$ cat src/rtl/adder_err_eval_pkg.sv
// Shared types, constants and helpers for the approximate-adder error evaluator.
package adder_err_eval_pkg;

    typedef enum logic [1:0] {
        IDLE  = 2'd0,
        RUN   = 2'd1,
        DRAIN = 2'd2,
        DONE  = 2'd3
    } state_e;

    // Right-shifting Galois mask for x^32 + x^22 + x^2 + x + 1
    localparam logic [31:0] LFSR_TAPS = 32'h8020_0003;

    // Cycles spent flushing the two-stage scoring pipeline
    localparam int DRAIN_CYCLES = 2;

    // Saturating add on up to 64-bit quantities; lim is the all-ones value of
    // the caller's accumulator width.
    function automatic logic [63:0] sat_add(input logic [63:0] acc,
                                            input logic [63:0] inc,
                                            input logic [63:0] lim);
        logic [64:0] s;
        s = {1'b0, acc} + {1'b0, inc};
        if (s > {1'b0, lim}) begin
            return lim;
        end
        return s[63:0];
    endfunction

endpackage

$ cat src/rtl/adder_err_opgen.sv
// Operand generator: exhaustive 2W-bit up-counter or Galois LFSR, with a
// remaining-vector counter that flags the last vector to be issued.
module adder_err_opgen
    import adder_err_eval_pkg::*;
#(
    parameter int W     = 16,
    parameter int CNT_W = 2*W+1
) (
    input  logic             clk,
    input  logic             rst,
    input  logic             load_i,
    input  logic             adv_i,
    input  logic             mode_i,
    input  logic [CNT_W-1:0] num_vec_i,
    input  logic [2*W-1:0]   seed_i,
    output logic [2*W-1:0]   vec_o,
    output logic             last_o
);

    logic [2*W-1:0]   vec_q, vec_d;
    logic [CNT_W-1:0] rem_q, rem_d;
    logic             mode_q, mode_d;
    logic [2*W-1:0]   lfsr_next;

    assign lfsr_next = {1'b0, vec_q[2*W-1:1]} ^ (vec_q[0] ? (2*W)'(LFSR_TAPS) : '0);

    // Load a fresh sequence on start, otherwise step once per issued vector
    always_comb begin
        vec_d  = vec_q;
        rem_d  = rem_q;
        mode_d = mode_q;
        if (load_i) begin
            mode_d = mode_i;
            rem_d  = (num_vec_i == '0) ? (CNT_W'(1) << (2*W)) : num_vec_i;
            if (mode_i) begin
                vec_d = (seed_i == '0) ? '1 : seed_i;
            end else begin
                vec_d = '0;
            end
        end else if (adv_i) begin
            rem_d = rem_q - CNT_W'(1);
            vec_d = mode_q ? lfsr_next : vec_q + (2*W)'(1);
        end
    end

    // Generator state registers
    always_ff @(posedge clk) begin
        if (rst) begin
            vec_q  <= '0;
            rem_q  <= '0;
            mode_q <= 1'b0;
        end else begin
            vec_q  <= vec_d;
            rem_q  <= rem_d;
            mode_q <= mode_d;
        end
    end

    assign vec_o  = vec_q;
    assign last_o = (rem_q == CNT_W'(1));

endmodule

$ cat src/rtl/adder_err_eval_ctrl.sv
// Sequencer and scoreboard for one approximate adder under test.
// Optional build macro ADDER_ERR_HD_EN adds the Hamming-distance accumulator hd_acc.
module adder_err_eval_ctrl
    import adder_err_eval_pkg::*;
#(
    parameter int W     = 16,
    parameter int CNT_W = 2*W+1,
    parameter int ACC_W = 3*W+2
) (
    input  logic             clk,
    input  logic             rst,
    input  logic             start,
    input  logic             mode,
    input  logic [CNT_W-1:0] num_vec,
    input  logic [2*W-1:0]   seed,
    output logic [W-1:0]     op_a,
    output logic [W-1:0]     op_b,
    input  logic [W:0]       approx_sum,
    output logic             busy,
    output logic             done,
    output logic [CNT_W-1:0] vec_cnt,
    output logic [CNT_W-1:0] err_cnt,
    output logic [ACC_W-1:0] err_acc,
    output logic [W:0]       max_err
`ifdef ADDER_ERR_HD_EN
    ,
    output logic [ACC_W-1:0] hd_acc
`endif
);

    localparam logic [ACC_W-1:0] ACC_MAX = '1;

    state_e           state_q, state_d;
    logic [1:0]       drain_q, drain_d;
    logic             start_ok, adv, last;
    logic [2*W-1:0]   vec;

    logic             s1_valid_q;
    logic [W:0]       s1_approx_q, s1_exact_q;
    logic [W:0]       diff;

    logic [CNT_W-1:0] vec_cnt_q, vec_cnt_d, err_cnt_q, err_cnt_d;
    logic [ACC_W-1:0] err_acc_q, err_acc_d;
    logic [W:0]       max_err_q, max_err_d;

    assign start_ok = start && (state_q == IDLE || state_q == DONE);
    assign adv      = (state_q == RUN) && !last;

    adder_err_opgen #(.W(W), .CNT_W(CNT_W)) u_opgen (
        .clk       (clk),
        .rst       (rst),
        .load_i    (start_ok),
        .adv_i     (adv),
        .mode_i    (mode),
        .num_vec_i (num_vec),
        .seed_i    (seed),
        .vec_o     (vec),
        .last_o    (last)
    );

    assign op_a = vec[2*W-1:W];
    assign op_b = vec[W-1:0];

    // Next-state logic: RUN until the last vector issues, then flush the pipeline
    always_comb begin
        state_d = state_q;
        drain_d = drain_q;
        case (state_q)
            IDLE, DONE: begin
                if (start_ok) begin
                    state_d = RUN;
                end
            end
            RUN: begin
                if (last) begin
                    state_d = DRAIN;
                    drain_d = '0;
                end
            end
            DRAIN: begin
                if (drain_q == 2'(DRAIN_CYCLES - 1)) begin
                    state_d = DONE;
                end else begin
                    drain_d = drain_q + 2'd1;
                end
            end
            default: state_d = IDLE;
        endcase
    end

    // FSM state register
    always_ff @(posedge clk) begin
        if (rst) begin
            state_q <= IDLE;
            drain_q <= '0;
        end else begin
            state_q <= state_d;
            drain_q <= drain_d;
        end
    end

    // S1: capture the adder-under-test result alongside the exact reference
    always_ff @(posedge clk) begin
        if (rst) begin
            s1_valid_q  <= 1'b0;
            s1_approx_q <= '0;
            s1_exact_q  <= '0;
        end else begin
            s1_valid_q  <= (state_q == RUN);
            s1_approx_q <= approx_sum;
            s1_exact_q  <= (W+1)'(op_a) + (W+1)'(op_b);
        end
    end

    assign diff = (s1_exact_q >= s1_approx_q) ? (s1_exact_q - s1_approx_q)
                                              : (s1_approx_q - s1_exact_q);

    // S2: statistics update; a start clears everything in the same cycle
    always_comb begin
        vec_cnt_d = vec_cnt_q;
        err_cnt_d = err_cnt_q;
        err_acc_d = err_acc_q;
        max_err_d = max_err_q;
        if (start_ok) begin
            vec_cnt_d = '0;
            err_cnt_d = '0;
            err_acc_d = '0;
            max_err_d = '0;
        end else if (s1_valid_q) begin
            vec_cnt_d = vec_cnt_q + CNT_W'(1);
            if (diff != '0) begin
                err_cnt_d = err_cnt_q + CNT_W'(1);
            end
            err_acc_d = ACC_W'(sat_add(64'(err_acc_q), 64'(diff), 64'(ACC_MAX)));
            if (diff > max_err_q) begin
                max_err_d = diff;
            end
        end
    end

    // Statistics registers
    always_ff @(posedge clk) begin
        if (rst) begin
            vec_cnt_q <= '0;
            err_cnt_q <= '0;
            err_acc_q <= '0;
            max_err_q <= '0;
        end else begin
            vec_cnt_q <= vec_cnt_d;
            err_cnt_q <= err_cnt_d;
            err_acc_q <= err_acc_d;
            max_err_q <= max_err_d;
        end
    end

`ifdef ADDER_ERR_HD_EN
    logic [ACC_W-1:0] hd_acc_q, hd_acc_d;
    logic [W:0]       hd_bits;
    logic [$clog2(W+2)-1:0] hd_pop;

    assign hd_bits = s1_exact_q ^ s1_approx_q;

    // Population count of the bitwise error pattern
    always_comb begin
        hd_pop = '0;
        for (int i = 0; i <= W; i++) begin
            hd_pop = hd_pop + ($clog2(W+2))'(hd_bits[i]);
        end
    end

    // Hamming-distance accumulator, same clear/update timing as err_acc
    always_comb begin
        hd_acc_d = hd_acc_q;
        if (start_ok) begin
            hd_acc_d = '0;
        end else if (s1_valid_q) begin
            hd_acc_d = ACC_W'(sat_add(64'(hd_acc_q), 64'(hd_pop), 64'(ACC_MAX)));
        end
    end

    // Hamming-distance accumulator register
    always_ff @(posedge clk) begin
        if (rst) begin
            hd_acc_q <= '0;
        end else begin
            hd_acc_q <= hd_acc_d;
        end
    end

    assign hd_acc = hd_acc_q;
`endif

    assign busy    = (state_q == RUN) || (state_q == DRAIN);
    assign done    = (state_q == DONE);
    assign vec_cnt = vec_cnt_q;
    assign err_cnt = err_cnt_q;
    assign err_acc = err_acc_q;
    assign max_err = max_err_q;

endmodule

$ cat config.mk
export PLATFORM = ihp-sg13g2
export DESIGN_NAME = adder_err_eval_ctrl
export DESIGN_NICKNAME = d
export VERILOG_FILES = /design/src/rtl/adder_err_eval_pkg.sv /design/src/rtl/adder_err_opgen.sv /design/src/rtl/adder_err_eval_ctrl.sv
export SDC_FILE = /design/constraint.sdc
export NUM_CORES = 1
export LEC_CHECK = 0
export BUFFER_PORTS_ARGS = -buffer_cell sg13g2_buf_2
export CAP_MARGIN = 20
export CORE_MARGIN = 20
export CORE_UTILIZATION = 59
export DETAILED_ROUTE_END_ITERATION = 6
export PLACE_DENSITY = 0.8
export SLEW_MARGIN = 10
export SYNTH_ARGS = -nofsm -noshare
export SYNTH_HDL_FRONTEND = slang
export SYNTH_SLANG_ARGS = --single-unit
$ cat constraint.sdc
create_clock -name clk -period 4.67 [get_ports clk]
set_clock_uncertainty 0.1 [all_clocks]
set_input_delay 0.7005 -clock clk [delete_from_list [all_inputs] [get_ports clk]]
set_output_delay 0.7005 -clock clk [all_outputs]
set_load 0.005 [all_outputs]
# == Word level (Yosys, flattened, before mapping) ==
# Cells that the tools add are included.
# totals
out_inout_bits,167
n_memories,0
latch_bits,0
ram_bits,0
romBits,0
reg_bits,238
# op_classes
bitwise,1
add_sub_neg,9
order_cmp,3
eq_ne,9
n_mul,0
shifts,0
reduce_logical,17
n_mux,22
div,0
# op_table
op,n
two-way mux 32 bit,6
two-way mux 50 bit,2
two-way mux 33 bit,3
adder 33 x 1 -> 33 bit (second input constant),2
adder 50 x 17 -> 51 bit,1
> comparator 51 x 50 -> 1 bit (second input constant),1
subtractor 17 bit,2
== test 33 x 1 -> 1 bit (second input constant),1
zero test 33 bit,1
subtractor 33 x 1 -> 33 bit (second input constant),1
adder 32 x 1 -> 32 bit (second input constant),1
zero test 32 bit,1
XOR 31 x 32 -> 32 bit,1
adder 16 x 16 -> 17 bit,1
>= comparator 17 bit,1
> comparator 17 bit,1
two-way mux 17 bit,1
nonzero test 17 bit,1
two-way mux 2 bit,5
inequality test 2 bit (second input constant),4
one-hot mux 2 bit (3 select lines),1
AND reduction 3 bit,2
== test 2 x 1 -> 1 bit (second input constant),2
== test 2 bit (second input constant),2
10 further kinds,17

# == Logic depth before layout (Yosys ltp) ==
# depth
word_depth,8
depth_mapped,30
ltp_nobuf,18

# == By module ==
# Synthesis repeated with hierarchy kept, for this count alone.
# unflattened
cells_unflattened,2118
area_unflattened_um2,29912.8
# by_module_without_submodules
module,cells_per_inst,area_per_inst_um2,instances,seq_area_each_um2
adder_err_eval_ctrl,1502,21454.6,1,8426.1
adder_err_opgen,616,8458.2,1,3233.3

# == Worst setup path before layout ==
# Ideal clock, no wire load.
# synth_path
kind,reg-to-reg
startpoint,register s1_exact_q[8]
endpoint,register err_acc_q[47] (netlist: err_acc[47])
arrival_time_ns,3.295
path_buffers,10
slack_ns,1.147
period_less_slack_ns,3.523
path_stages_with_launch,29
setup_time_ns,0.128
cell_sequence,dfrbpq_1 buf_8 nor2b_2 buf_8 nand2b_2 or4_1 a221oi_1 or4_1 buf_8 o21ai_1 buf_4 buf_16 a221oi_1 or3_1 buf_8 nand3_1 a21oi_2 o21ai_1 a221oi_1 or4_1 buf_8 a221oi_1 buf_4 or4_1 buf_8 buf_16 nor3_2 mux2_1 o21ai_1
# synth_between
elab_chain_cells,8
word_cells_on_any_way,10
classes_between,3 x add/sub; 2 x order compare; 5 x mux
# synth_lines
item,line_no,text
from (decl),adder_err_eval_ctrl.sv:39,"logic [W:0] s1_approx_q, s1_exact_q;"
from (signal assigned),adder_err_eval_ctrl.sv:111,s1_exact_q <= (W+1)'(op_a) + (W+1)'(op_b);
subtractor 17 bit (tied with other cells),adder_err_eval_ctrl.sv:116,: (s1_approx_q - s1_exact_q);
two-way mux 17 bit *,adder_err_eval_ctrl.sv:115,assign diff = (s1_exact_q >= s1_approx_q) ? (s1_exact_q - s1_approx_q)
adder 50 x 17 -> 51 bit *,adder_err_eval_pkg.sv:23,"s = {1'b0, acc} + {1'b0, inc};"
> comparator 51 x 50 -> 1 bit,adder_err_eval_pkg.sv:24,"if (s > {1'b0, lim}) begin"
two-way mux 1 bit,adder_err_eval_pkg.sv:24,
two-way mux 1 bit,adder_err_eval_ctrl.sv:129,end else if (s1_valid_q) begin
two-way mux 1 bit,adder_err_eval_ctrl.sv:124,if (start_ok) begin
two-way mux 50 bit *,adder_err_eval_pkg.sv:27,return s[63:0];
to (signal assigned),adder_err_eval_ctrl.sv:151,err_acc_q <= err_acc_d;
to (decl),adder_err_eval_ctrl.sv:43,"logic [ACC_W-1:0] err_acc_q, err_acc_d;"
# Mark *: on every way between the ends. The rest lies on a longest branch, timed or not. The select of a mux whose other input is x is not followed.
# A chain may end at the register's enable or synchronous reset.

# == Worst setup path after layout ==
# layout_path
startpoint,register s1_approx_q[0]
endpoint,register err_acc_q[18] (netlist: err_acc[18])
# layout_between
elab_chain_cells,8
word_cells_on_any_way,10
classes_between,3 x add/sub; 2 x order compare; 5 x mux
# layout_lines
item,line_no,text
from (decl),adder_err_eval_ctrl.sv:39,
from (signal assigned),adder_err_eval_ctrl.sv:110,s1_approx_q <= approx_sum;
subtractor 17 bit (tied with other cells),adder_err_eval_ctrl.sv:116,
two-way mux 17 bit *,adder_err_eval_ctrl.sv:115,
adder 50 x 17 -> 51 bit *,adder_err_eval_pkg.sv:23,
> comparator 51 x 50 -> 1 bit,adder_err_eval_pkg.sv:24,
two-way mux 1 bit,adder_err_eval_pkg.sv:24,
two-way mux 1 bit,adder_err_eval_ctrl.sv:129,
two-way mux 1 bit,adder_err_eval_ctrl.sv:124,
two-way mux 50 bit *,adder_err_eval_pkg.sv:27,
# Marked as above.

==> results.yml <==
power:
  power_density_nw_per_um2: 157
  switching_share_pct: 20.8
  vdd_ir_drop_max_uv: 5330
  switchingPower_mw: 1.13
  clkPwrFrac_pct: 32.3
  leakage_nw: 1160
  p_int_mw: 4.28
  power_frac_seq_pct: 53.8
  power.total_mw: 5.41
  pwr-share-comb_pct: 13.9
final_layout:
  num-fill-cells: 2557
  design_area_um2: 34500
  drive_gt1_share_pct: 12.5
  syn_to_final_growth_pct: 14.0
  final_common_cell: "nor2_1"
  diodes: 0
  nets: 2639
  layout_common_cells: "264 x nor2_1, 253 x buf_2, 238 x dfrbpq_1, 238 x tiehi, 193 x o21ai_1"
synth:
  synth_cell_types: 38
  seq_area_frac_synth_pct: 38.5
  synth.cell_area_um2: 30300
  ys_seq_elements: 238
  synthCells: 2164
  syn_area_per_cell_um2: 14.0
  ys_warn_count: 1
sta:
  setup_ws_ps: 327
  finalCriticalPeriod_ps: 4340
  tns_ps: 0
  drv_fanout: 0
  rsz0062_at_grt: "false"
  slew_headroom_pct: 81.9
  worst_slew_pin_slew_ps: 455
  timing.fmax_mhz: 230
  hold_ws_ps: 193
  slew_viol_final: 0
  min_period_over_period_pct: 93.0
  hold_viol_final: 0
  setup_viol: 0
clocking:
  cts_buffers: 39
  path_clk_slew_ps: 20
  cts_tree: "done"
  htree_levels: 3
  clockBufferDepth: 3
  cts_hold_buf: 0
  cts_root_buffer: "buf_8"
  clock_sinks: 238
  insertion_delay_ps: 300
worst_setup_path:
  critPathBufInv: 3
  crit_path_end_kind: "flip-flop"
  crit_top_cell: "a221oi_1"
  cp_top_family: "compound AO/OA/AOI/OAI gates"
  crit_path_start_kind: "flip-flop"
  crit_fanout: 8
  path_class: "flip-flop to flip-flop"
  crit_path_max_incr_delay_ps: 330
  cp_cell_sequence: "nor2b_1 > a221oi_1 > a21o_1 > a221oi_1 > nor3_2 > o21ai_1 > buf_1 > a221oi_1 > nor2_2 > xnor2_1 > buf_1 > nor2_1 > o21ai_1 > a221oi_1 > or4_1 > a221oi_1 > or4_1 > buf_1 > nor2_1 > a221oi_1"
  arrival_ps: 4390
  cp_slowest_cell: "a221oi_1"
  worstPathRequired_ps: 4720
detailed_routing:
  top_layer: "Metal5"
  routed_wl_um: 65100
  detail-route-antenna-nets: 0
  drtIter0Drc: 1247
  drc_errors: 0
  metal4_length_um: 3830
  vias: 15900
  metal2_length_um: 33300
  drt_pass1_iterations: 5
  avgViaCountPerCell: 6.21
  routed-wl-metal3_um: 27900
  wire_per_inst_um: 25.5
global_routing:
  grt_pass1_vias: 15300
  antenna_found_initial: 0
  grt_pass1_wl_um: 101000
  grt_overflow: 0
  grt_util_all_layers_pct: 11.6
  grt_max_degree: 9
floorplanning:
  die_w_um: 266
  tapCellCount: 0
  rows: 59
  ios: 253
  die_area_um2: 71000
  die_h_um: 266
  start_util_pct: 60.0
  fp.coreArea_um2: 50400
placement:
  dp_slack_ps: 323
  dpl_cell_area_um2: 32800
  dp_hpwl_um: 52400
  port_buffers: 252
  gp_congestion: 0.583
worst_hold_path:
  min_path_type: "flip-flop to flip-flop"
run:
  cap_viol_max_count: 0
run_status:
  status: "finished clean"
## sequential cells by signal (all words and copies together) (netlist names)
name and count:
drain_q 2, err_acc 50, err_cnt 33, max_err 17
s1_approx_q 17, s1_exact_q 17, s1_valid_q 1, state_q 2
u_opgen.mode_q 1, u_opgen.rem_q 33, u_opgen.vec_o 32, vec_cnt 33
## final cells by class
cell class / count / area (µm²) / share of cell area (%)
flip-flops and latches: 238 / 11700 / 33.8
clock inverters: 1 / 7.26 / 0.0210
clock buffers: 41 / 1660 / 4.82
multi-input cells: 1576 / 15800 / 45.8
tie cells: 238 / 1730 / 5.01
repair buffers: 369 / 3140 / 9.10
inverters: 91 / 495 / 1.44
## layer usage
metal,vias up,global-route usage (%)
Metal5,-,0
Metal1,7998,-
Metal2,7226,29.2
Metal4,8,0.609
Metal3,640,17.9
## Yosys cell counts, drive strengths merged
master    n  area (µm²)
nor3     70         671
nand2   145        1060
nand2b   57         528
mux2     27         490
and4     23         334
nor2    271        1990
xor2     76        1100
or4      14         203
dfrbpq  238       11700
xnor2    97        1410
nand3b   13         165
tiehi     1        7.26
inv      91         495
nor4     43         490
a22oi    45         488
a21o     22         279
and3     24         305
or2      34         308
and2     76         689
buf     258        2290
nor2b    52         475
a21oi   131        1220
nand4    28         305
o21ai   193        1750
or3      12         152
nand3    73         662
a221oi   50         726
## kinds of logic after synthesis
kind of cell,count (synthesis),synth area share [%]
AOI/OAI and AO/OA,441,14.7
DFF,238,38.5
muxes,27,1.62
and+or+nand+nor,935,27.6
buffers and inverters,349,9.21
xor gates and xnor gates,173,8.30
other,1,0.0240
## worst min-delay path, stage by stage (launching register included)
cell	delay, ps
dfrbpq_1	180
nand2_1	40
a221oi_1	40
## worst paths after layout
check,end,startpoint,slack (ps),depth (start not counted)
setup reg to reg,err_acc[18],s1_approx_q[0],330,20
setup / recovery,err_acc[18],s1_approx_q[0],330,20
hold reg to reg,drain_q[1],drain_q[1],190,2
hold / removal,drain_q[1],drain_q[1],190,2
## power groups by stage
stage,Clock (mW),Sequential [mW],Combinational [mW]
after floorplan,0,2.90,0.613
after global placement,0,2.93,0.714
after detailed placement,0,2.93,0.735
after CTS,1.76,2.91,0.738
after global routing,1.84,2.92,0.828
final,1.75,2.91,0.754
## per-stage QoR
step	util, %	instances
2_1_floorplan	-	2401
3_3_place_gp	65.1	2510
3_5_place_dp	65.1	2510
4_1_cts	68.4	2552
5_1_grt	68.4	2554
6_report	68.4	2554
## repair_timing
item                       in CTS  in global routing
hold endpoints to repair        0                  0
gates resized for setup         0                  0
setup endpoints to repair       0                 22
setup buffers                   0                  2
Note: power is estimated with default switching activity, not from simulation.
